This run uses the IHP SG13G2 PDK with a modified .lib file. The gates' delay, capacitance and power values were changed, so the results differ from those of the original IHP SG13G2. The other PDK files (.lef, .gds, wire RC) are unchanged.

`src/rtl/memory_access_stage.sv`:
```
// -----------------------------------------------------------------------------
// memory_access_stage
//
// Pipeline MEM stage between execute and write-back. It takes one instruction
// at a time from execute. Loads and stores go to the data cache over a
// valid/ready request channel, and load data comes back on a separate response
// channel. Load data is sign- or zero-extended. The stage hands the result, the
// ALU result and the control bundle to write-back with a one-cycle
// o_wb_module_enable pulse. Non-memory instructions pass through in one cycle.
//
// Ports
//   i_clk                 : clock, all state updates on the rising edge
//   i_reset               : asynchronous active-high reset
//   i_mem_module_enable   : execute presents a valid instruction
//   i_alu_result          : ALU result / effective address
//   i_store_data          : rs2 value for stores
//   i_control_signals     : control bundle (opcode, funct3, dest_reg, pc)
//   o_mem_ready           : stage can accept an instruction this cycle
//   o_dcache_req_valid    : cache request valid
//   i_dcache_req_ready    : cache accepts the request
//   o_dcache_req_addr     : doubleword-aligned request address
//   o_dcache_req_write    : 1 = store, 0 = load
//   o_dcache_req_wdata    : lane-shifted store data
//   o_dcache_req_wstrb    : store byte strobes
//   i_dcache_resp_valid   : load data returned
//   i_dcache_resp_data    : aligned doubleword from the cache
//   o_wb_module_enable    : one-cycle pulse, results valid in that cycle
//   o_alu_result_out      : registered ALU result
//   o_loaded_data         : extended load result
//   o_control_signals_out : registered control bundle
// -----------------------------------------------------------------------------

package memory_access_stage_pkg;

    typedef struct packed {
        logic [6:0]  opcode;
        logic [2:0]  funct3;
        logic [4:0]  dest_reg;
        logic [63:0] pc;
    } control_signals_struct;

endpackage

module memory_access_stage
    import memory_access_stage_pkg::*;
(
    input  logic                  i_clk,
    input  logic                  i_reset,
    input  logic                  i_mem_module_enable,
    input  logic [63:0]           i_alu_result,
    input  logic [63:0]           i_store_data,
    input  control_signals_struct i_control_signals,
    output logic                  o_mem_ready,
    output logic                  o_dcache_req_valid,
    input  logic                  i_dcache_req_ready,
    output logic [63:0]           o_dcache_req_addr,
    output logic                  o_dcache_req_write,
    output logic [63:0]           o_dcache_req_wdata,
    output logic [7:0]            o_dcache_req_wstrb,
    input  logic                  i_dcache_resp_valid,
    input  logic [63:0]           i_dcache_resp_data,
    output logic                  o_wb_module_enable,
    output logic [63:0]           o_alu_result_out,
    output logic [63:0]           o_loaded_data,
    output control_signals_struct o_control_signals_out
);

    localparam logic [6:0] OPC_LOAD  = 7'b0000011;
    localparam logic [6:0] OPC_STORE = 7'b0100011;

    localparam logic [1:0] S_IDLE = 2'd0;
    localparam logic [1:0] S_REQ  = 2'd1;
    localparam logic [1:0] S_WAIT = 2'd2;
    localparam logic [1:0] S_OUT  = 2'd3;

    // -------------------------------------------------------------------------
    // Load data extraction: shift the addressed byte lane down to bit 0, then
    // sign- or zero-extend according to funct3. funct3 = 111 yields zero.
    // -------------------------------------------------------------------------
    function automatic logic [63:0] f_load_extend(
        input logic [63:0] data,
        input logic [2:0]  off,
        input logic [2:0]  funct3
    );
        logic [63:0] sh;
        logic [63:0] res;
        sh = data >> {off, 3'b000};
        case (funct3)
            3'b000:  res = {{56{sh[7]}},  sh[7:0]};
            3'b001:  res = {{48{sh[15]}}, sh[15:0]};
            3'b010:  res = {{32{sh[31]}}, sh[31:0]};
            3'b011:  res = sh;
            3'b100:  res = {56'd0, sh[7:0]};
            3'b101:  res = {48'd0, sh[15:0]};
            3'b110:  res = {32'd0, sh[31:0]};
            default: res = 64'd0;
        endcase
        return res;
    endfunction

    // -------------------------------------------------------------------------
    // Store byte strobes. The base mask comes from the access size and is
    // shifted to the byte offset. Lanes that fall past byte 7 are dropped on
    // purpose: misaligned stores are not detected, only truncated.
    // -------------------------------------------------------------------------
    function automatic logic [7:0] f_store_strobe(
        input logic [2:0] funct3,
        input logic [2:0] off
    );
        logic [7:0] base;
        case (funct3)
            3'b000:  base = 8'h01;
            3'b001:  base = 8'h03;
            3'b010:  base = 8'h0F;
            3'b011:  base = 8'hFF;
            default: base = 8'h00;
        endcase
        return base << off;
    endfunction

    // Store data moved to the addressed byte lanes. Upper bytes are truncated.
    function automatic logic [63:0] f_store_data(
        input logic [63:0] data,
        input logic [2:0]  off
    );
        return data << {off, 3'b000};
    endfunction

    logic [1:0]            r_state;
    logic [1:0]            w_next_state;
    logic                  r_mem_ready;
    logic                  r_req_valid;
    logic                  r_req_write;
    logic [63:0]           r_req_addr;
    logic [63:0]           r_req_wdata;
    logic [7:0]            r_req_wstrb;
    logic                  r_wb_enable;
    logic [63:0]           r_alu_result;
    logic [63:0]           r_loaded_data;
    control_signals_struct r_ctrl;

    logic                  w_accept;
    logic                  w_is_load;
    logic                  w_is_store;
    logic                  w_is_mem;
    logic                  w_load_done;

    assign w_accept    = i_mem_module_enable & r_mem_ready;
    assign w_is_load   = (i_control_signals.opcode == OPC_LOAD);
    assign w_is_store  = (i_control_signals.opcode == OPC_STORE);
    assign w_is_mem    = w_is_load | w_is_store;
    // A response only counts while a load is waiting for it. Responses that
    // arrive in any other state, including stale ones after a reset, are dropped.
    assign w_load_done = (r_state == S_WAIT) & i_dcache_resp_valid;

    // Next-state logic for the IDLE / REQ / WAIT / OUT sequencer.
    always_comb begin
        w_next_state = r_state;
        case (r_state)
            S_IDLE, S_OUT: begin
                // OUT accepts like IDLE so pass-through ops run back to back.
                if (w_accept) begin
                    if (w_is_mem) begin
                        w_next_state = S_REQ;
                    end else begin
                        w_next_state = S_OUT;
                    end
                end else begin
                    w_next_state = S_IDLE;
                end
            end
            S_REQ: begin
                if (i_dcache_req_ready) begin
                    if (r_req_write) begin
                        w_next_state = S_OUT;
                    end else begin
                        w_next_state = S_WAIT;
                    end
                end else begin
                    w_next_state = S_REQ;
                end
            end
            S_WAIT: begin
                if (i_dcache_resp_valid) begin
                    w_next_state = S_OUT;
                end else begin
                    w_next_state = S_WAIT;
                end
            end
            default: begin
                w_next_state = S_IDLE;
            end
        endcase
    end

    // State register and the handshake flags. The flags are decoded from the
    // next state so that they are registered outputs aligned with the state.
    always_ff @(posedge i_clk or posedge i_reset) begin
        if (i_reset) begin
            r_state     <= S_IDLE;
            r_mem_ready <= 1'b1;
            r_req_valid <= 1'b0;
            r_wb_enable <= 1'b0;
        end else begin
            r_state     <= w_next_state;
            r_mem_ready <= (w_next_state == S_IDLE) || (w_next_state == S_OUT);
            r_req_valid <= (w_next_state == S_REQ);
            r_wb_enable <= (w_next_state == S_OUT);
        end
    end

    // Capture the accepted instruction's ALU result and control bundle.
    always_ff @(posedge i_clk or posedge i_reset) begin
        if (i_reset) begin
            r_alu_result <= 64'd0;
            r_ctrl       <= '0;
        end else if (w_accept) begin
            r_alu_result <= i_alu_result;
            r_ctrl       <= i_control_signals;
        end
    end

    // Build the cache request fields once, at acceptance. They stay unchanged
    // through any backpressure because nothing is accepted while mem_ready=0.
    always_ff @(posedge i_clk or posedge i_reset) begin
        if (i_reset) begin
            r_req_addr  <= 64'd0;
            r_req_write <= 1'b0;
            r_req_wdata <= 64'd0;
            r_req_wstrb <= 8'h00;
        end else if (w_accept && w_is_mem) begin
            r_req_addr  <= {i_alu_result[63:3], 3'b000};
            r_req_write <= w_is_store;
            if (w_is_store) begin
                r_req_wdata <= f_store_data(i_store_data, i_alu_result[2:0]);
                r_req_wstrb <= f_store_strobe(i_control_signals.funct3,
                                              i_alu_result[2:0]);
            end else begin
                r_req_wdata <= 64'd0;
                r_req_wstrb <= 8'h00;
            end
        end
    end

    // Load result register. Only a completed load updates it. The byte offset
    // comes from the captured address, because upstream may have moved on.
    always_ff @(posedge i_clk or posedge i_reset) begin
        if (i_reset) begin
            r_loaded_data <= 64'd0;
        end else if (w_load_done) begin
            r_loaded_data <= f_load_extend(i_dcache_resp_data,
                                           r_alu_result[2:0],
                                           r_ctrl.funct3);
        end
    end

    assign o_mem_ready           = r_mem_ready;
    assign o_dcache_req_valid    = r_req_valid;
    assign o_dcache_req_addr     = r_req_addr;
    assign o_dcache_req_write    = r_req_write;
    assign o_dcache_req_wdata    = r_req_wdata;
    assign o_dcache_req_wstrb    = r_req_wstrb;
    assign o_wb_module_enable    = r_wb_enable;
    assign o_alu_result_out      = r_alu_result;
    assign o_loaded_data         = r_loaded_data;
    assign o_control_signals_out = r_ctrl;

endmodule

```
`config.mk`:
```
export PLATFORM = ihp-sg13g2
export DESIGN_NAME = memory_access_stage
export DESIGN_NICKNAME = d
export VERILOG_FILES = /design/src/rtl/memory_access_stage.sv
export SDC_FILE = /design/constraint.sdc
export NUM_CORES = 1
export LEC_CHECK = 0
export BUFFER_PORTS_ARGS = -buffer_cell sg13g2_buf_2
export CAP_MARGIN = 20
export CELL_PAD_IN_SITES_DETAIL_PLACEMENT = 2
export CELL_PAD_IN_SITES_GLOBAL_PLACEMENT = 2
export CORE_UTILIZATION = 35
export CTS_CLUSTER_DIAMETER = 60
export CTS_CLUSTER_SIZE = 4
export DETAILED_ROUTE_END_ITERATION = 16
export LIB_FILES = /design/modified/sg13g2_stdcell_typ_1p20V_25C.lib
export PLACE_DENSITY = 0.87
export SYNTH_ARGS = -nofsm -noshare
export SYNTH_HDL_FRONTEND = slang
export SYNTH_SLANG_ARGS = --single-unit
```
`constraint.sdc`:
```
create_clock -name i_clk -period 4 [get_ports i_clk]
set_input_delay 0.2 -clock i_clk [delete_from_list [all_inputs] [get_ports i_clk]]
set_output_delay 0.2 -clock i_clk [all_outputs]
set_load 0.02 [all_outputs]
```
`ihp-sg13g2_excerpts/config.mk`:
```
# Excerpt of ihp-sg13g2/config.mk
# A value set with ?= is a default, which the design's own settings replace.
export DONT_USE_CELLS += \
sg13g2_lgcp_1 \
sg13g2_sighold \
sg13g2_slgcp_1 \
sg13g2_dfrbp_2
export IO_PLACER_V ?= Metal2
export IO_PLACER_H ?= Metal3
export MIN_ROUTING_LAYER    ?= Metal2
export MAX_ROUTING_LAYER    ?= Metal5
```
`ihp-sg13g2_excerpts/tech.lef`:
```
# Excerpt of ihp-sg13g2/lef/sg13g2_tech.lef
LAYER Metal1
  TYPE ROUTING ;
  DIRECTION HORIZONTAL ;
  PITCH 0.42 ;
  WIDTH 0.16 ;
END Metal1
LAYER Metal2
  TYPE ROUTING ;
  DIRECTION VERTICAL ;
  PITCH 0.48 ;
  WIDTH 0.20 ;
END Metal2
LAYER Metal3
  TYPE ROUTING ;
  DIRECTION HORIZONTAL ;
  PITCH 0.42 ;
  WIDTH 0.20 ;
END Metal3
LAYER Metal4
  TYPE ROUTING ;
  DIRECTION VERTICAL ;
  PITCH 0.48 ;
  WIDTH 0.20 ;
END Metal4
LAYER Metal5
  TYPE ROUTING ;
  DIRECTION HORIZONTAL ;
  PITCH 0.42 ;
  WIDTH 0.20 ;
END Metal5
# Excerpt of ihp-sg13g2/lef/sg13g2_stdcell.lef
SITE CoreSite
  CLASS CORE ;
  SIZE 0.48 BY 3.78 ;
END CoreSite
```
`ihp-sg13g2_excerpts/setRC.tcl`:
```
# Excerpt of ihp-sg13g2/setRC.tcl
# Resistance in kohm and capacitance in pF, per um of wire. Final timing uses extracted values instead.
set_layer_rc -layer Metal2 -resistance 2.53519E-03 -capacitance 1.69121E-04
set_layer_rc -layer Metal3 -resistance 1.54329E-03 -capacitance 1.82832E-04
set_layer_rc -layer Metal4 -resistance 6.31424E-04 -capacitance 1.66454E-04
set_layer_rc -layer Metal5 -resistance 6.84051E-04 -capacitance 8.57431E-05
set_wire_rc -signal -resistance 2.07259E-03 -capacitance 1.73072E-04
set_wire_rc -clock -resistance 2.48603E-03 -capacitance 1.44812E-04
```
`ihp-sg13g2_excerpts/modified/cells.lib`:
```
/* modified .lib (not the original values) */
/* An excerpt, not the whole library; the values are the modified ones that the flow read. Cells:
   for some kinds of gate, the type with the most instances after synthesis of run 1. It also covers
   part of the worst setup path after layout of run 1. Delay tables are given for some arcs of that
   path, cut to the rows and columns near its slews and loads. Where several tables fit an arc's
   edges, the slowest sets its delay; tables that set no delay on this path are left out. Further
   tables are examples, with their first few index points only. Other cells, attributes and tables
   are omitted. */
/* /design/modified/sg13g2_stdcell_typ_1p20V_25C.lib (modified) */
library (sg13g2_stdcell_typ_1p20V_25C) {
  delay_model : table_lookup;
  capacitive_load_unit (1,pf);
  leakage_power_unit : "1pW";
  time_unit : "1ns";
  voltage_unit : "1V";
  nom_voltage : 1.2;
  power_lut_template (POWER_7x7ds1) {
    variable_1 : input_transition_time;
    variable_2 : total_output_net_capacitance;
  }
  lu_table_template (TIMING_DELAY_7x7ds1) {
    variable_1 : input_net_transition;
    variable_2 : total_output_net_capacitance;
  }
  power_lut_template (passive_POWER_7x1ds1) {
    variable_1 : input_transition_time;
  }
  cell (sg13g2_a22oi_1) {
    area : 10.8486;
    cell_leakage_power : 112.481;
    pin (Y) {
      direction : "output";
      function : "!((A1*A2)+(B1*B2))";
      timing () {
        related_pin : "A1";
        timing_sense : negative_unate;
        timing_type : combinational;
        when : "(A2 * B1)";
        cell_rise (TIMING_DELAY_7x7ds1) {
          index_1 ("0.0186, 0.0966, 0.174");
          index_2 ("0.001, 0.0234, 0.039");
          values ( \
            "0.0492085, 0.16885, 0.250924", \
            "0.0746455, 0.199159, 0.281572", \
            "0.089772, 0.224387, 0.307537" \
          );
        }
      }
      timing () {
        related_pin : "B2";
        timing_sense : negative_unate;
        timing_type : combinational;
        when : "(A1 * !A2)";
        cell_fall (TIMING_DELAY_7x7ds1) {
          index_1 ("0.0186, 0.0966");
          index_2 ("0.001, 0.0234");
          values ( \
            "0.0314885, 0.116942", \
            "0.0544638, 0.155081" \
          );
        }
      }
      internal_power () {
        related_pin : "B2";
        rise_power (POWER_7x7ds1) {
          index_1 ("0.0186, 0.0966, 0.174");
          index_2 ("0.001, 0.0234");
          values ( \
            "0.00180286, 0.0019731", \
            "0.00161837, 0.00181556", \
            "0.00165488, 0.00180204" \
          );
        }
      }
    }
    pin (A1) {
      direction : "input";
      capacitance : 0.00220356;
    }
    pin (A2) {
      direction : "input";
      capacitance : 0.00219794;
    }
    pin (B1) {
      direction : "input";
      capacitance : 0.00215689;
    }
    pin (B2) {
      direction : "input";
      capacitance : 0.00214093;
    }
  }
  cell (sg13g2_and2_1) {
    area : 9.072;
    cell_leakage_power : 141.738;
    pin (X) {
      direction : "output";
      function : "(A*B)";
      timing () {
        related_pin : "A";
        timing_sense : positive_unate;
        timing_type : combinational;
        cell_rise (TIMING_DELAY_7x7ds1) {
          index_1 ("0.0186, 0.0966");
          index_2 ("0.001, 0.0234");
          values ( \
            "0.0543639, 0.110767", \
            "0.0807595, 0.137961" \
          );
        }
      }
    }
    pin (A) {
      direction : "input";
      capacitance : 0.0020849;
    }
    pin (B) {
      direction : "input";
      capacitance : 0.00207962;
    }
  }
  cell (sg13g2_buf_1) {
    area : 7.2576;
    cell_leakage_power : 62.8807;
    pin (X) {
      direction : "output";
      function : "A";
      timing () {
        related_pin : "A";
        timing_sense : positive_unate;
        timing_type : combinational;
        cell_rise (TIMING_DELAY_7x7ds1) {
          index_1 ("0.0186, 0.0966, 0.174, 0.3294");
          index_2 ("0.001, 0.0234, 0.039");
          values ( \
            "0.0372757, 0.0864863, 0.119168", \
            "0.0622307, 0.111921, 0.144656", \
            "0.077841, 0.128084, 0.160757", \
            "0.099681, 0.152028, 0.184639" \
          );
        }
      }
    }
    pin (A) {
      direction : "input";
      capacitance : 0.00169754;
    }
  }
  cell (sg13g2_dfrbpq_1) {
    area : 48.9888;
    cell_leakage_power : 285.889;
    pin (Q) {
      direction : "output";
      function : "IQ";
      timing () {
        related_pin : "CLK";
        timing_sense : non_unate;
        timing_type : rising_edge;
        cell_rise (TIMING_DELAY_7x7ds1) {
          index_1 ("0.0186, 0.0966, 0.174");
          index_2 ("0.0234, 0.039, 0.0648, 0.108");
          values ( \
            "0.132934, 0.158923, 0.202045, 0.27377", \
            "0.155821, 0.18188, 0.224788, 0.29656", \
            "0.17115, 0.197203, 0.240103, 0.311854" \
          );
        }
      }
    }
    pin (CLK) {
      direction : "input";
      capacitance : 0.0025758;
      internal_power () {
        rise_power (passive_POWER_7x1ds1) {
          index_1 ("0.0186, 0.0966");
          values ( \
            "0.0114887, 0.0110869" \
          );
        }
      }
    }
    pin (D) {
      direction : "input";
      capacitance : 0.00132025;
    }
    pin (RESET_B) {
      direction : "input";
      capacitance : 0.00473059;
    }
    ff (IQ,IQN) {
      clear : "RESET_B'";
      clocked_on : "CLK";
      next_state : "D";
    }
  }
  cell (sg13g2_inv_1) {
    area : 5.4432;
    cell_leakage_power : 41.5821;
    pin (Y) {
      direction : "output";
      function : "!(A)";
      timing () {
        related_pin : "A";
        timing_sense : negative_unate;
        timing_type : combinational;
        cell_rise (TIMING_DELAY_7x7ds1) {
          index_1 ("0.0186, 0.0966");
          index_2 ("0.001, 0.0234, 0.039");
          values ( \
            "0.0133671, 0.055183, 0.0832891", \
            "0.0258917, 0.0827964, 0.112022" \
          );
        }
      }
    }
    pin (A) {
      direction : "input";
      capacitance : 0.00255203;
    }
  }
  cell (sg13g2_mux2_1) {
    area : 18.144;
    cell_leakage_power : 221.705;
    pin (X) {
      direction : "output";
      function : "(!S*A0)+(S*A1)";
      timing () {
        related_pin : "S";
        timing_sense : negative_unate;
        timing_type : combinational;
        when : "(A0 * !A1)";
        cell_fall (TIMING_DELAY_7x7ds1) {
          index_1 ("0.0186, 0.0966, 0.174");
          index_2 ("0.001, 0.0234");
          values ( \
            "0.0845503, 0.124857", \
            "0.104915, 0.145178", \
            "0.117892, 0.158083" \
          );
        }
      }
      internal_power () {
        related_pin : "S";
        rise_power (POWER_7x7ds1) {
          index_1 ("0.0186, 0.0966, 0.174");
          index_2 ("0.001, 0.0234");
          values ( \
            "0.0100752, 0.0104977", \
            "0.00997383, 0.0103749", \
            "0.0099392, 0.0102617" \
          );
        }
      }
    }
    pin (A0) {
      direction : "input";
      capacitance : 0.00250249;
    }
    pin (A1) {
      direction : "input";
      capacitance : 0.00259615;
    }
    pin (S) {
      direction : "input";
      capacitance : 0.00454528;
    }
  }
  cell (sg13g2_mux4_1) {
    area : 38.1024;
    pin (X) {
      direction : "output";
      function : "(A0*(!S0*!S1))+(A1*(S0*!S1))+(A2*(!S0*S1))+(A3*(S0*S1))";
      timing () {
        related_pin : "A0";
        timing_sense : positive_unate;
        timing_type : combinational;
        cell_fall (TIMING_DELAY_7x7ds1) {
          index_1 ("0.0186, 0.0966");
          index_2 ("0.001, 0.0234");
          values ( \
            "0.0976653, 0.14591", \
            "0.117119, 0.165599" \
          );
        }
      }
    }
    pin (A0) {
      direction : "input";
      capacitance : 0.00250416;
    }
    pin (A1) {
      direction : "input";
      capacitance : 0.00248377;
    }
    pin (A2) {
      direction : "input";
      capacitance : 0.00250295;
    }
    pin (A3) {
      direction : "input";
      capacitance : 0.00255853;
    }
    pin (S0) {
      direction : "input";
      capacitance : 0.0074239;
    }
    pin (S1) {
      direction : "input";
      capacitance : 0.00451624;
    }
  }
  cell (sg13g2_nand2_1) {
    area : 7.2576;
    cell_leakage_power : 87.7452;
    pin (Y) {
      direction : "output";
      function : "!(A*B)";
      timing () {
        related_pin : "A";
        timing_sense : negative_unate;
        timing_type : combinational;
        cell_rise (TIMING_DELAY_7x7ds1) {
          index_1 ("0.0186, 0.0966, 0.174");
          index_2 ("0.001, 0.0234, 0.039");
          values ( \
            "0.0165841, 0.063408, 0.0949701", \
            "0.0319051, 0.0945445, 0.127232", \
            "0.0395509, 0.119215, 0.155807" \
          );
        }
      }
    }
    pin (A) {
      direction : "input";
      capacitance : 0.0031168;
    }
    pin (B) {
      direction : "input";
      capacitance : 0.00321637;
    }
  }
  cell (sg13g2_nor2_1) {
    area : 7.2576;
    cell_leakage_power : 88.7281;
    pin (Y) {
      direction : "output";
      function : "!(A+B)";
      timing () {
        related_pin : "A";
        timing_sense : negative_unate;
        timing_type : combinational;
        cell_rise (TIMING_DELAY_7x7ds1) {
          index_1 ("0.0186, 0.0966");
          index_2 ("0.001, 0.0234");
          values ( \
            "0.0226519, 0.0933752", \
            "0.0354297, 0.110182" \
          );
        }
      }
    }
    pin (A) {
      direction : "input";
      capacitance : 0.00215888;
    }
    pin (B) {
      direction : "input";
      capacitance : 0.00207253;
    }
  }
  cell (sg13g2_o21ai_1) {
    area : 9.072;
    cell_leakage_power : 91.1808;
    pin (Y) {
      direction : "output";
      function : "!((A1+A2)*B1)";
      timing () {
        related_pin : "A1";
        timing_sense : negative_unate;
        timing_type : combinational;
        cell_rise (TIMING_DELAY_7x7ds1) {
          index_1 ("0.0186, 0.0966");
          index_2 ("0.001, 0.0234");
          values ( \
            "0.0401049, 0.134176", \
            "0.057209, 0.153619" \
          );
        }
      }
    }
    pin (A1) {
      direction : "input";
      capacitance : 0.00273096;
    }
    pin (A2) {
      direction : "input";
      capacitance : 0.00270589;
    }
    pin (B1) {
      direction : "input";
      capacitance : 0.0025998;
    }
  }
  cell (sg13g2_or2_1) {
    area : 9.072;
    cell_leakage_power : 122.938;
    pin (X) {
      direction : "output";
      function : "(A+B)";
      timing () {
        related_pin : "A";
        timing_sense : positive_unate;
        timing_type : combinational;
        cell_rise (TIMING_DELAY_7x7ds1) {
          index_1 ("0.0186, 0.0966");
          index_2 ("0.001, 0.0234");
          values ( \
            "0.0445297, 0.0966494", \
            "0.073889, 0.126422" \
          );
        }
      }
    }
    pin (A) {
      direction : "input";
      capacitance : 0.00246875;
    }
    pin (B) {
      direction : "input";
      capacitance : 0.00229712;
    }
  }
  cell (sg13g2_tielo) {
    area : 7.2576;
    cell_leakage_power : 63.0543;
    pin (L_LO) {
      direction : "output";
      function : "0";
    }
  }
  cell (sg13g2_xnor2_1) {
    area : 14.5152;
    cell_leakage_power : 116.86;
    pin (Y) {
      direction : "output";
      function : "!(A^B)";
      timing () {
        related_pin : "A";
        timing_sense : non_unate;
        timing_type : combinational;
        cell_rise (TIMING_DELAY_7x7ds1) {
          index_1 ("0.0186, 0.0966");
          index_2 ("0.001, 0.0234, 0.039");
          values ( \
            "0.0505884, 0.173366, 0.257003", \
            "0.0762022, 0.203282, 0.287257" \
          );
        }
      }
    }
    pin (A) {
      direction : "input";
      capacitance : 0.00494718;
    }
    pin (B) {
      direction : "input";
      capacitance : 0.00447771;
    }
  }
}
```
(results with the modified .lib)
# Yosys cells after proc, flatten, opt, wreduce, memory -nomap -nowiden
# Cells that the tools add are included.
# Widths: inputs -> output; s select.
# classes
reduce_logical	7
muxes	12
shift	3
eq_ne	16
n_bitwise	3
# ops
operator	count
$pmux 64 s7	1
$mux 64	1
$shl 64x6->64	1
$shr 64x6->64	1
$pmux 8 s4	1
$mux 8	3
$eq 3x2->1 const B	4
$eq 3x3->1 const B	3
$shl 8x3->8	1
$eq 7x2->1 const B	1
$eq 7x6->1 const B	1
$eq 2x2->1 const B	3
$eq 3x1->1 const B	2
$logic_not 3->1	2
$mux 2	3
$pmux 2 s3	1
$eq 2x1->1 const B	2
$logic_not 2->1	2
$and 1x1->1	2
$mux 1	2
$reduce_or 2->1	1
$logic_and 1x1->1	1
$logic_or 1x1->1	1
$or 1x1->1	1
# totals
out_inout_bits	347
in_bits	276
register_bits	346
elab_cells	55

# Logic depth before layout (Yosys ltp)
# Gate-level depths: netlist of run 1.
# depth
ltp_word	7
ltp_mapped	9

# Worst setup path before layout of run 1
# Ideal clock, no wire load.
# synth_timing
path_type	input to register
from	input port i_control_signals[74] (netlist bit)
to	register r_req_wstrb[2], in the netlist o_dcache_req_wstrb[2]
arrival_time_ns	0.760
stages	7
path_slack_ns	3.170
n_path_buf	2
path_cell_list	or4_1 > or3_1 > buf_2 > nand2b_1 > buf_4 > nor4_2 > a21o_1
# synth_between
elab_chain_len	3
# synth_lines
item	line	rtl
from (decl)	52	input control_signals_struct i_control_signals,
$eq 7x2->1 / $eq 7x6->1 (equally long branches)	149, 150	
$or 1x1->1	151	assign w_is_mem = w_is_load | w_is_store;
$logic_and 1x1->1	231	end else if (w_accept && w_is_mem) begin
to (signal assigned)	236	r_req_wstrb <= f_store_strobe(i_control_signals.funct3,
to (decl)	136	logic [7:0] r_req_wstrb;
# Several ways; a longest one is shown, not always the timed one.
# A chain may end at the register's enable or synchronous reset.

# Worst setup path in the final report of run 1
# layout_timing
from	register r_alu_result[1], in the netlist o_alu_result_out[1]
to	register r_loaded_data[57], in the netlist o_loaded_data[57]
# layout_between
elab_chain_len	2
# layout_lines
item	line	rtl
from (decl)	138	logic [63:0] r_alu_result;
from (signal assigned)	218	r_alu_result <= i_alu_result;
$shr 64x6->64	87	sh = data >> {off, 3'b000};
$pmux 64 s7	88	case (funct3)
to (signal assigned)	251	r_loaded_data <= f_load_extend(i_dcache_resp_data,
to (decl)	139	logic [63:0] r_loaded_data;
# Every way passes these cells.

# The excerpt's cells in the synthesized netlist of run 1
# synth_cell_usage
cell_type	count	area_um2
dfrbpq_1	346	16950.1
mux2_1	301	5461.3
a22oi_1	118	1280.1
nand2_1	100	725.8
o21ai_1	93	843.7
inv_1	91	495.3
and2_1	57	517.1
buf_1	46	333.8
nor2_1	40	290.3
mux4_1	29	1105.0
or2_1	10	90.7
xnor2_1	1	14.5
tielo	1	7.3
other types (18)	262	3113.5
all cells	1495	31228.6

# Cell delays on the worst setup path of the routed design of run 1
# Extracted parasitics: loads include the wires, and delays are computed at the effective capacitance, not at the whole load.
# layout_launch
path_type	register to register
launch_clock_arrival_ns	0.2142
# layout_arcs
cell_type	arc	edges	wire_delay_in_ns	in_slew_ns	fanout	output_load_pF	cell_delay_ns
dfrbpq_1	CLK->Q	rise->rise	0.0000	0.0142	7	0.0561	0.1847
buf_1	A->X	rise->rise	0.0032	0.1388	4	0.0169	0.1062
mux2_1	S->X	rise->fall	0.0001	0.0588	2	0.0160	0.1218
mux4_1	A0->X	fall->fall	0.0003	0.0445	3	0.0150	0.1342
a22oi_1	A1->Y	fall->rise	0.0002	0.0461	6	0.0384	0.2576
buf_1	A->X	rise->rise	0.0018	0.3143	6	0.0234	0.1497
buf_1	A->X	rise->rise	0.0004	0.0778	7	0.0242	0.1073
buf_1	A->X	rise->rise	0.0003	0.0787	6	0.0245	0.1082
buf_1	A->X	rise->rise	0.0003	0.0796	6	0.0258	0.1112
a22oi_1	B2->Y	rise->fall	0.0003	0.0836	1	0.0123	0.1002
# layout_path_end
arrival_time_ns	1.6024
required_ns	4.1396
path_slack_ns	2.5372

(results with the modified .lib)
==> parameters.txt, run 1 <==
Parameter                              Value

Pwr
  Pwr per Cell Area ... 390 mW/mm2
  Power spent charging and discharging nets ... 0.00447 W
  Sw Ratio ... 27.3%
  Clock network fraction of design power ... 30.0%
  Leakage power of the design ... 3220 nW
  Max VDD drop ... 7.13 mV
  Sequential Power Share ... 43.6%
  Relative contribution of combinational cells to total power ... 26.4%
  Internal ... 0.0119 W

Setup path
  CP cell instances ... buf_1 -> mux2_1 -> mux4_1 -> a22oi_1 -> buf_1 -> buf_1 -> buf_1 -> buf_1 -> a22oi_1
  Worst r2r path cells ... 9
  Delay of the slowest critical-path stage ... 0.26 ns
  Cell with the largest stage delay on the worst path ... sg13g2_a22oi_1
  Critical path launch point ... o_alu_result_out[1]
  Type of destination of the critical path ... register
  Category of the worst setup path launch point ... register
  Critical path start-end classification ... register to register
  Worst reg-to-reg setup slack ... 2.54 ns
  Cell mode on critical path ... sg13g2_buf_1
  Crit path required time ... 4.14 ns
  Crit path DAT ... 1.60 ns
  Reg2Reg Launch Point ... o_alu_result_out[1]
  RR Endpoint ... o_loaded_data[57]
  End point of the critical path ... o_loaded_data[57]
  Top fanout value on the critical path ... 7

Timing
  Actual transition at the worst max-transition pin ... 0.399 ns
  Fin crit share ... 36.6%
  Count of pins over their slew limit ... 0
  Final hold slack ... 0.102 ns
  RSZ-0062 raised after global routing ... no
  Endpoints failing setup ... 0
  Final setup skew ... 0.0136 ns
  Minimum setup slack in the final design ... 2.54 ns
  Minimum clock period after layout ... 1.46 ns
  Setup TNS Final ... 0 ns
  Achievable Freq ... 684 MHz
  Pins over their fanout limit ... 1
  Number of hold violations in the final report ... 0
  Worst-case headroom to the max-slew limit ... 84.1%

Synthesis
  Number of register bits inferred by synthesis ... 346
  Mean post-synth cell area ... 20.9 um2
  Area of the mapped netlist ... 0.0312 mm2
  Sequential-to-total area share from yosys stat ... 54.3%
  Synthesized instance count ... 1495
  Number of distinct standard cells referenced by the synthesized netlist ... 31
  Count of yosys warnings during synthesis ... 1

Route
  DRC Markers ... 0
  Count of routing violations after the opening detailed-route iteration ... 1207
  Routed length per placed instance ... 50.1 um
  Routed vias/inst ... 6.83
  Detailed-routing iteration count for the pre-antenna-repair pass ... 5
  Remaining antenna violation count ... 0
  WL final ... 116000 um
  Vias after detailed routing ... 15800

Floorplan
  Tap Count ... 0
  Top-level I/O count ... 623
  Width of the die ... 334 um
  DIE AREA ... 0.111 mm2
  Vertical die dimension ... 334 um
  Starting density of the core ... 35.5%
  Placeable Area ... 0.0879 mm2
  Site row count ... 78

Placement
  Worst-case setup slack after placement ... 2.42 ns
  Area post-placement ... 0.0366 mm2
  HPWL after detailed placement ... 86200 um
  Placer Congestion ... 0.668
  Buffers added on ports ... 619

Hold path
  Hold/Removal Path Class ... input port to register
  Hold Path Depth ... 2

GRT
  Largest net degree at the start of global routing ... 17
  Top Usage Layer GRT ... Metal2
  Metal3 track utilization from global routing ... 20.4%
  First-pass GRT wire length ... 162000 um
  Overall track demand over capacity in global routing ... 13.3%
  Global routing Metal4 resource utilization ... 0.669%
  Vias in the first global route ... 16800
  Antenna violations before repair ... 0
  GRT overflow ... 0
  Metal2 track utilization from global routing ... 33.5%

CTS
  Sink Count ... 346
  TritonCTS clock tree ... built
  Clock insertion delay at the later pin of the skew report ... 0.23 ns
  Cell chosen for the clock root ... sg13g2_buf_16
  Post-CTS Hold Buffers ... 0
  TritonCTS Buffers ... 108
  Setup Fix Bufs, Post-CTS ... 0
  Buffer levels on the longest clock path ... 3
  CTS resizes ... 0
  Clock Pin Slew Worst Setup and Hold Paths ... 0.01 ns
  H-tree depth reported by CTS ... 4

Cells and area
  Layout cell share with drive strength beyond 1 ... 32.4%
  Growth of design area from synthesis to finish ... 34.3%
  Commonest non-fill, non-tap cell in the layout ... sg13g2_buf_2
  Final standard cell utilization of the core ... 47.7%
  Count of nets after finishing ... 2574
  Post-route design area ... 0.0419 mm2
  Antenna diodes ... 0
  Commonest cells after routing, fill and taps aside ... sg13g2_buf_2 (619), sg13g2_dfrbpq_1 (346), sg13g2_mux2_1 (301), sg13g2_buf_1 (207), sg13g2_a22oi_1 (118)

Status
  Result of the run ... complete, but fails checks
  Violated checks ... fanout limit

Job
  Reported max-cap violation count ... 0
==> cell type report <==
type | count | area [um2]
Multi-Input combinational cell | 921 | 12000
Fill cell | 5248 | 46000
Sequential cell | 346 | 17000
Timing Repair Buffer | 826 | 7120
Tie cell | 3 | 21.8
Clock buffer | 125 | 5300
Inverter | 92 | 503
Clock inverter | 3 | 21.8
==> logic make-up after synthesis <==
family / after synthesis / synth area share (%)
DFF: 346 / 54.3
buffers and inverters: 227 / 7.23
xor gates and xnor gates: 1 / 0.0465
and+or+nand+nor: 262 / 6.94
other: 1 / 0.0232
muxes: 330 / 21.0
AOI/OAI and AO/OA: 328 / 10.5
==> power groups by stage <==
stage               Clock [W]  Combinational (W)  Sequential, W
finish                0.00491            0.00432        0.00713
floorplan                   0            0.00197        0.00761
global placement            0            0.00402        0.00701
global route          0.00508            0.00458        0.00721
detailed placement          0            0.00417        0.00706
CTS                   0.00491            0.00429        0.00712
==> metal layers <==
metal | vias up | wire length [um]
Metal1 | 7199 | -
Metal4 | 0 | 4460
Metal5 | - | 0
Metal3 | 482 | 50600
Metal2 | 8145 | 61100
==> how the worst min path moves through the flow <==
stage,start,endpoint,slack [ns]
2_1_floorplan,o_dcache_req_wdata[57],o_dcache_req_wdata[57],0.19
3_3_place_gp,o_dcache_req_wdata[51],o_dcache_req_wdata[51],0.16
3_5_place_dp,o_dcache_req_wdata[36],o_dcache_req_wdata[36],0.16
4_1_cts,i_control_signals[21],o_control_signals_out[21],0.03
5_1_grt,i_control_signals[17],o_control_signals_out[17],0.02
6_report,i_control_signals[46],o_control_signals_out[46],0.10
==> synthesized netlist by cell type (all sizes together) <==
cell,number,area [um2]
nand3b,2,25.4
or4,1,14.5
buf,135,1750
or3,1,12.7
nand3,5,45.4
mux4,29,1100
nand2,100,726
a221oi,8,116
a22oi,118,1280
and2,57,517
nor2b,17,154
inv,92,503
a21oi,99,898
nand2b,19,172
or2,10,90.7
nor4,3,54.4
dfrbpq,346,17000
o21ai,93,844
nor3,6,54.4
mux2,301,5460
nor2,41,301
xnor2,1,14.5
tielo,1,7.26
a21o,10,127
==> sequential cells by signal (all words and copies together) (netlist names), 2 cells and up <==
name	flops
o_loaded_data	64
o_alu_result_out	64
o_dcache_req_wdata	64
o_dcache_req_addr	61
o_control_signals_out	79
r_state	2
o_dcache_req_wstrb	8
==> worst max-delay path, delay by kind of cell (launching register included) <==
family	cells	cell delay (ns)
buf+inv	5	0.59
compound gates	2	0.36
mux	2	0.25
flops	1	0.18
==> metrics by stage <==
stage	power, W	cells
2_1_floorplan	0.00958	1497
3_3_place_gp	0.0110	2188
3_5_place_dp	0.0112	2188
4_1_cts	0.0163	2316
5_1_grt	0.0169	2316
6_report	0.0164	2316
No activity file was read; power rests on OpenSTA's default activity.
==> run 2, diff against run 1 <==
CORE_UTILIZATION = 31   (was 35)
PLACE_DENSITY = 0.82   (was 0.87)
clock period = 1.3 ns   (was 4 ns; I/O delays follow)
(results with the modified .lib)
==> run 2 against run 1 <==
Clock power grew to 3.1 times the previous value. The run still ends with fanout limit unresolved. Critical path type unchanged. Worst hold slack lost 0.075 ns. Critical endpoint is now o_loaded_data[8]. Global-route usage grew 0.63 points. Clock-buffer cell count shrank 8. Sequential share of layout area shrank 2.3 points. Via count grew 8.4%. First-iteration DRC count grew 13%. Worst setup slack lost 2.5 ns.
==> parameters.txt, run 2 (synthesis results as in run 1) <==
Parameter                              Value

Route
  Routed length per placed instance ... 54.9 um (was 50.1 um)
  Detailed-routing iteration count for the pre-antenna-repair pass ... 5 (unchanged)
  DR WL Metal3 ... 62400 um (was 50600 um)
  Count of routing violations after the opening detailed-route iteration ... 1364 (was 1207)
  DRC Markers ... 0 (unchanged)
  Routed vias/inst ... 6.92 (was 6.83)
  Wire length on Metal4 ... 7340 um (was 4460 um)
  Remaining antenna violation count ... 0 (unchanged)
  Metal2 wire length ... 66300 um (was 61100 um)
  Vias after detailed routing ... 17200 (was 15800)
  WL final ... 136000 um (was 116000 um)

Setup path
  CP cell instances ... buf_1 -> buf_2 -> buf_1 -> buf_1 -> mux4_1 -> and2_1 -> o21ai_1 -> a22oi_1 (was buf_1 -> mux2_1 -> mux4_1 -> a22oi_1 -> buf_1 -> buf_1 -> buf_1 -> buf_1 -> a22oi_1)
  Crit path DAT ... 1.36 ns (was 1.60 ns)
  Worst r2r path cells ... 8 (was 9)
  Type of destination of the critical path ... register (unchanged)
  Top fanout value on the critical path ... 8 (was 7)
  Delay of the slowest critical-path stage ... 0.23 ns (was 0.26 ns)
  Crit path required time ... 1.44 ns (was 4.14 ns)
  Cell mode on critical path ... sg13g2_buf_1 (unchanged)
  Combined buffer and inverter count along the critical path ... 4 (was 5)
  Cell with the largest stage delay on the worst path ... sg13g2_buf_1 (was sg13g2_a22oi_1)
  Reg2Reg Launch Point ... o_alu_result_out[1] (unchanged)
  RR Endpoint ... o_loaded_data[8] (was o_loaded_data[57])
  Critical path start-end classification ... register to register (unchanged)
  Category of the worst setup path launch point ... register (unchanged)
  Worst reg-to-reg setup slack ... 0.08 ns (was 2.54 ns)
  Category of cells accounting for the largest share of critical-path delay ... buffers and inverters (unchanged)

Placement
  Buffers added on ports ... 619 (unchanged)
  Placer Congestion ... 0.676 (was 0.668)
  HPWL after detailed placement ... 89500 um (was 86200 um)

GRT
  Largest net degree at the start of global routing ... 17 (unchanged)
  Vias in the first global route ... 18200 (was 16800)
  Antenna violations before repair ... 0 (unchanged)
  GRT overflow ... 0 (unchanged)
  Overall track demand over capacity in global routing ... 13.9% (was 13.3%)
  First-pass GRT wire length ... 185000 um (was 162000 um)

Timing
  Actual transition at the worst max-transition pin ... 0.282 ns (was 0.399 ns)
  RSZ-0062 raised after global routing ... no (unchanged)
  Endpoints failing setup ... 0 (unchanged)
  Final setup skew ... 0.0170 ns (was 0.0136 ns)
  Achievable Freq ... 820 MHz (was 684 MHz)
  Final hold slack ... 0.0269 ns (was 0.102 ns)
  Pins over their fanout limit ... 1 (unchanged)
  Fin crit share ... 93.8% (was 36.6%)
  Setup TNS Final ... 0 ns (unchanged)
  Number of hold violations in the final report ... 0 (unchanged)
  Worst-case headroom to the max-slew limit ... 88.8% (was 84.1%)
  Count of pins over their slew limit ... 0 (unchanged)
  Minimum clock period after layout ... 1.22 ns (was 1.46 ns)

CTS
  Setup Fix Bufs, Post-CTS ... 0 (unchanged)
  Buffer levels on the longest clock path ... 3 (unchanged)
  Clock insertion delay at the later pin of the skew report ... 0.23 ns (about the same)
  Cell chosen for the clock root ... sg13g2_buf_16 (unchanged)
  CTS resizes ... 0 (unchanged)
  H-tree depth reported by CTS ... 4 (unchanged)
  TritonCTS clock tree ... built (unchanged)
  Sink Count ... 346 (unchanged)
  Clock Pin Slew Worst Setup and Hold Paths ... 0.02 ns (was 0.01 ns)
  TritonCTS Buffers ... 108 (unchanged)

Floorplan
  DIE AREA ... 0.124 mm2 (was 0.111 mm2)
  Tap Count ... 0 (unchanged)
  Placeable Area ... 0.0994 mm2 (was 0.0879 mm2)
  Vertical die dimension ... 352 um (was 334 um)
  Width of the die ... 352 um (was 334 um)
  Site row count ... 83 (was 78)
  Starting density of the core ... 31.4% (was 35.5%)
  Top-level I/O count ... 623 (unchanged)

Cells and area
  Antenna diodes ... 0 (unchanged)
  Commonest cells after routing, fill and taps aside ... sg13g2_buf_2 (639), sg13g2_dfrbpq_1 (346), sg13g2_mux2_1 (301), sg13g2_buf_1 (208), sg13g2_dlygate4sd3_1 (147) (was sg13g2_buf_2 (619), sg13g2_dfrbpq_1 (346), sg13g2_mux2_1 (301), sg13g2_buf_1 (207), sg13g2_a22oi_1 (118))
  # fillers ... 6046 (was 5248)
  Reg area ... 0.0170 mm2 (unchanged)
  Max FFs per register ... 79 (unchanged)
  Layout cell share with drive strength beyond 1 ... 31.0% (was 32.4%)
  Growth of design area from synthesis to finish ... 42.3% (was 34.3%)
  Area occupied by multi-input gates ... 0.0120 mm2 (unchanged)
  Count of nets after finishing ... 2742 (was 2574)
  Commonest non-fill, non-tap cell in the layout ... sg13g2_buf_2 (unchanged)

Hold path
  Hold/Removal Path Class ... input port to register (unchanged)
  Min-Delay Endpoint ... o_control_signals_out[71] (was o_control_signals_out[46])
  Hold wc startpoint ... i_control_signals[71] (was i_control_signals[46])
  Hold Path Depth ... 3 (was 2)

Pwr
  Leakage power of the design ... 3850 nW (was 3220 nW)
  Max VDD drop ... 16.3 mV (was 7.13 mV)
  Pwr per Cell Area ... 1160 mW/mm2 (was 390 mW/mm2)

Status
  Result of the run ... complete, but fails checks (unchanged)
  Violated checks ... fanout limit (unchanged)

Job
  Reported max-cap violation count ... 0 (unchanged)
## run 2: cell types whose count changed in the layout (fill, tap and decap cells not counted)
cell	previous run	this run
sg13g2_buf_4	12	4
sg13g2_inv_2	4	8
sg13g2_inv_4	0	1
sg13g2_buf_2	619	639
sg13g2_buf_1	207	208
sg13g2_inv_1	91	90
sg13g2_dlygate4sd3_1	0	147
## run 2: report_power, final
part | internal, W | switching, W
sequential | 0.0202 | 0.00190
clock | 0.0107 | 0.00455
combinational | 0.00573 | 0.00842
total | 0.0367 | 0.0149
## run 2: worst max path at each step
stage	from	depth (start not counted)	endpoint	slack [ns]
floorplan	i_reset	1	o_alu_result_out[0]	0.26
global placement	i_control_signals[76]	8	o_dcache_req_addr[37]	0.25
detailed placement	i_control_signals[76]	8	o_dcache_req_addr[37]	0.20
CTS	i_control_signals[75]	9	o_dcache_req_addr[19]	0.17
global route	o_alu_result_out[1]	8	o_loaded_data[14]	0.03
finish	o_alu_result_out[1]	8	o_loaded_data[8]	0.08
## run 2: cell type report
type | count | area share [%]
Multi-Input combinational cell | 921 | 27.0
Clock buffer | 117 | 11.7
Tie cell | 3 | 0.0490
Clock inverter | 7 | 0.114
Sequential cell | 346 | 38.1
Timing Repair Buffer | 994 | 21.8
Inverter | 92 | 1.14
## run 2: per-stage QoR
step | setup slack [ns] | utilization, % | cells | power, W | cell area (um2)
after global routing | 0.0273 | 44.7 | 2480 | 0.0529 | 44400
after global placement | 0.246 | 37.0 | 2209 | 0.0340 | 36800
after CTS | 0.170 | 44.7 | 2480 | 0.0501 | 44400
after floorplan | 0.264 | - | 1497 | 0.0293 | 31300
final | 0.0811 | 44.7 | 2480 | 0.0515 | 44400
after detailed placement | 0.203 | 37.0 | 2209 | 0.0345 | 36800
## run 2: per-layer routing
| layer | track usage [%] | share of wire, % | vias to the layer above |
|---|---|---|---|
| Metal4 | 1.35 | 5.4 | 19 |
| Metal3 | 22.5 | 46 | 747 |
| Metal1 | - | - | 7554 |
| Metal2 | 32.9 | 49 | 8836 |
| Metal5 | 0 | 0.13 | - |
## run 2: timing repair
item	4_1_cts	5_1_grt
setup endpoints to repair	0	0
hold endpoints to repair	207	0
hold buffers	147	0
## run 2: tightest hold or removal path, stage by stage
cell	delay (ns)
sg13g2_buf_2	0.08
sg13g2_nand2_1	0.05
sg13g2_o21ai_1	0.03
==> run 3, diff against run 2 <==
BUFFER_PORTS_ARGS = -buffer_cell sg13g2_buf_1   (was -buffer_cell sg13g2_buf_2)
(results with the modified .lib)
==> run 3 against run 2 <==
The run still ends with fanout limit unresolved. Non-clock buffer count fell by 3. Total power shrank 0.83%. Clock skew increased by 0.00087 ns. Worst setup slack worse by 0.046 ns. Largest cell class unchanged. Largest power group unchanged.
==> parameters.txt, run 3 (synthesis results as in run 1) <==
Parameter                              Value

Setup path
  Type of destination of the critical path ... register (unchanged)
  Worst reg-to-reg setup slack ... 0.04 ns (was 0.08 ns)
  Category of the worst setup path launch point ... register (unchanged)
  Crit path DAT ... 1.41 ns (was 1.36 ns)
  Crit path required time ... 1.45 ns (was 1.44 ns)
  Top fanout value on the critical path ... 8 (unchanged)
  Critical path start-end classification ... register to register (unchanged)

Timing
  Fin crit share ... 97.3% (was 93.8%)
  Minimum setup slack in the final design ... 0.0353 ns (was 0.0811 ns)
  Actual transition at the worst max-transition pin ... 0.336 ns (was 0.282 ns)
  Number of hold violations in the final report ... 0 (unchanged)
  Count of pins over their slew limit ... 0 (unchanged)
  Worst-case headroom to the max-slew limit ... 86.6% (was 88.8%)
  RSZ-0062 raised after global routing ... no (unchanged)
  Pins over their fanout limit ... 1 (unchanged)
  Setup TNS Final ... 0 ns (unchanged)
  Final setup skew ... 0.0179 ns (was 0.0170 ns)
  Endpoints failing setup ... 0 (unchanged)
  Minimum clock period after layout ... 1.26 ns (was 1.22 ns)
  Achievable Freq ... 791 MHz (was 820 MHz)

Floorplan
  Vertical die dimension ... 352 um (unchanged)
  Site row count ... 83 (unchanged)
  Width of the die ... 352 um (unchanged)
  DIE AREA ... 0.124 mm2 (unchanged)
  Placeable Area ... 0.0994 mm2 (unchanged)
  Top-level I/O count ... 623 (unchanged)
  Starting density of the core ... 31.4% (unchanged)
  Tap Count ... 0 (unchanged)

CTS
  Sink Count ... 346 (unchanged)
  Clock insertion delay at the later pin of the skew report ... 0.23 ns (about the same)
  TritonCTS clock tree ... built (unchanged)
  H-tree depth reported by CTS ... 4 (unchanged)
  Cell chosen for the clock root ... sg13g2_buf_16 (unchanged)
  TritonCTS Buffers ... 108 (unchanged)
  Post-CTS Hold Buffers ... 138 (was 147)
  Clock Pin Slew Worst Setup and Hold Paths ... 0.02 ns (about the same)
  Buffer levels on the longest clock path ... 3 (unchanged)
  Setup Fix Bufs, Post-CTS ... 0 (unchanged)
  CTS resizes ... 0 (unchanged)

GRT
  Largest net degree at the start of global routing ... 17 (unchanged)
  Overall track demand over capacity in global routing ... 14.0% (was 13.9%)
  GRT overflow ... 0 (unchanged)
  Antenna violations before repair ... 7 (was 0)
  Vias in the first global route ... 17900 (was 18200)
  First-pass GRT wire length ... 185000 um (about the same)

Route
  DRC Markers ... 0 (unchanged)
  Routed length per placed instance ... 56.3 um (was 54.9 um)
  Vias after detailed routing ... 17700 (was 17200)
  Routed vias/inst ... 7.14 (was 6.92)
  WL final ... 139000 um (was 136000 um)
  Count of routing violations after the opening detailed-route iteration ... 1549 (was 1364)
  Remaining antenna violation count ... 0 (unchanged)
  Detailed-routing iteration count for the pre-antenna-repair pass ... 5 (unchanged)

Cells and area
  Count of nets after finishing ... 2739 (was 2742)
  Post-route design area ... 0.0433 mm2 (was 0.0444 mm2)
  Layout cell share with drive strength beyond 1 ... 6.22% (was 31.0%)
  Max FFs per register ... 79 (unchanged)
  Growth of design area from synthesis to finish ... 38.5% (was 42.3%)
  Commonest non-fill, non-tap cell in the layout ... sg13g2_buf_1 (was sg13g2_buf_2)
  Commonest cells after routing, fill and taps aside ... sg13g2_buf_1 (823), sg13g2_dfrbpq_1 (346), sg13g2_mux2_1 (301), sg13g2_dlygate4sd3_1 (143), sg13g2_a22oi_1 (118) (was sg13g2_buf_2 (639), sg13g2_dfrbpq_1 (346), sg13g2_mux2_1 (301), sg13g2_buf_1 (208), sg13g2_dlygate4sd3_1 (147))

Status
  Violated checks ... fanout limit (unchanged)
  Result of the run ... complete, but fails checks (unchanged)

Placement
  HPWL after detailed placement ... 88800 um (was 89500 um)
  Worst-case setup slack after placement ... 0.0892 ns (was 0.203 ns)
  Area post-placement ... 0.0357 mm2 (was 0.0368 mm2)
  Buffers added on ports ... 619 (unchanged)
  Placer Congestion ... 0.658 (was 0.676)

Pwr
  Pwr per Cell Area ... 1180 mW/mm2 (was 1160 mW/mm2)
  Max VDD drop ... 16.9 mV (was 16.3 mV)
  Leakage power of the design ... 3900 nW (was 3850 nW)

Hold path
  Hold/Removal Path Class ... input port to register (unchanged)

Job
  Reported max-cap violation count ... 0 (unchanged)
-- run 3: cell types whose count changed in the layout (fill, tap and decap cells not counted), sizes merged --
cell         change
dlygate4sd3      -4
antennanp        +1
buf              +1
-- run 3: final timing paths --
check | depth (start not counted) | from | end
worst max-delay path | 7 | o_alu_result_out[0] | o_loaded_data[9]
worst min-delay path | 2 | i_alu_result[54] | o_alu_result_out[54]
worst max register to register | 7 | o_alu_result_out[0] | o_loaded_data[9]
worst min register to register | 2 | o_dcache_req_wdata[23] | o_dcache_req_wdata[23]
max in group asynchronous | 6 | i_reset | o_dcache_req_addr[39]
min in group asynchronous | 3 | i_reset | o_loaded_data[37]
-- run 3: stage by stage --
step	power (W)	instances	hold slack [ns]	utilization, %
detailed placement	0.0339	2210	0.161	35.9
finish	0.0511	2478	0.0598	43.5
floorplan	0.0293	1497	0.132	-
CTS	0.0495	2472	0.00342	43.5
global placement	0.0333	2210	0.160	35.9
global route	0.0524	2478	-0.00465	43.5
-- run 3: area by class of cell --
type,count,area [um2]
antenna,1,5.44
fill,6151,56100
clock inverter,7,50.8
multi-input combinational,921,12000
clock buffer,117,5180
timing repair buffer,991,8530
sequential,346,17000
inverter,92,508
tie,3,21.8
-- run 3: layer usage --
layer   vias up  wire length [um]  global-route usage [%]  part of all wire [%]
Metal5        -               759                  0.0361                  0.54
Metal1     7530                 -                       -                     -
Metal2     9155             66600                    32.9                    48
Metal3      937             63100                    22.6                    45
Metal4       72              9040                    1.46                   6.5
-- run 3: power breakdown --
part	switching, W	internal [W]	total (W)
logic	0.00858	0.00505	0.0136
registers	0.00186	0.0202	0.0221
clock network	0.00468	0.0107	0.0154
-- run 3: critical path: stages, from the launching register on --
cell and delay, ns:
sg13g2_dfrbpq_1 0.14, sg13g2_buf_1 0.17, sg13g2_buf_1 0.16, sg13g2_buf_1 0.20
sg13g2_mux4_1 0.19, sg13g2_and2_1 0.08, sg13g2_o21ai_1 0.11, sg13g2_a22oi_1 0.11
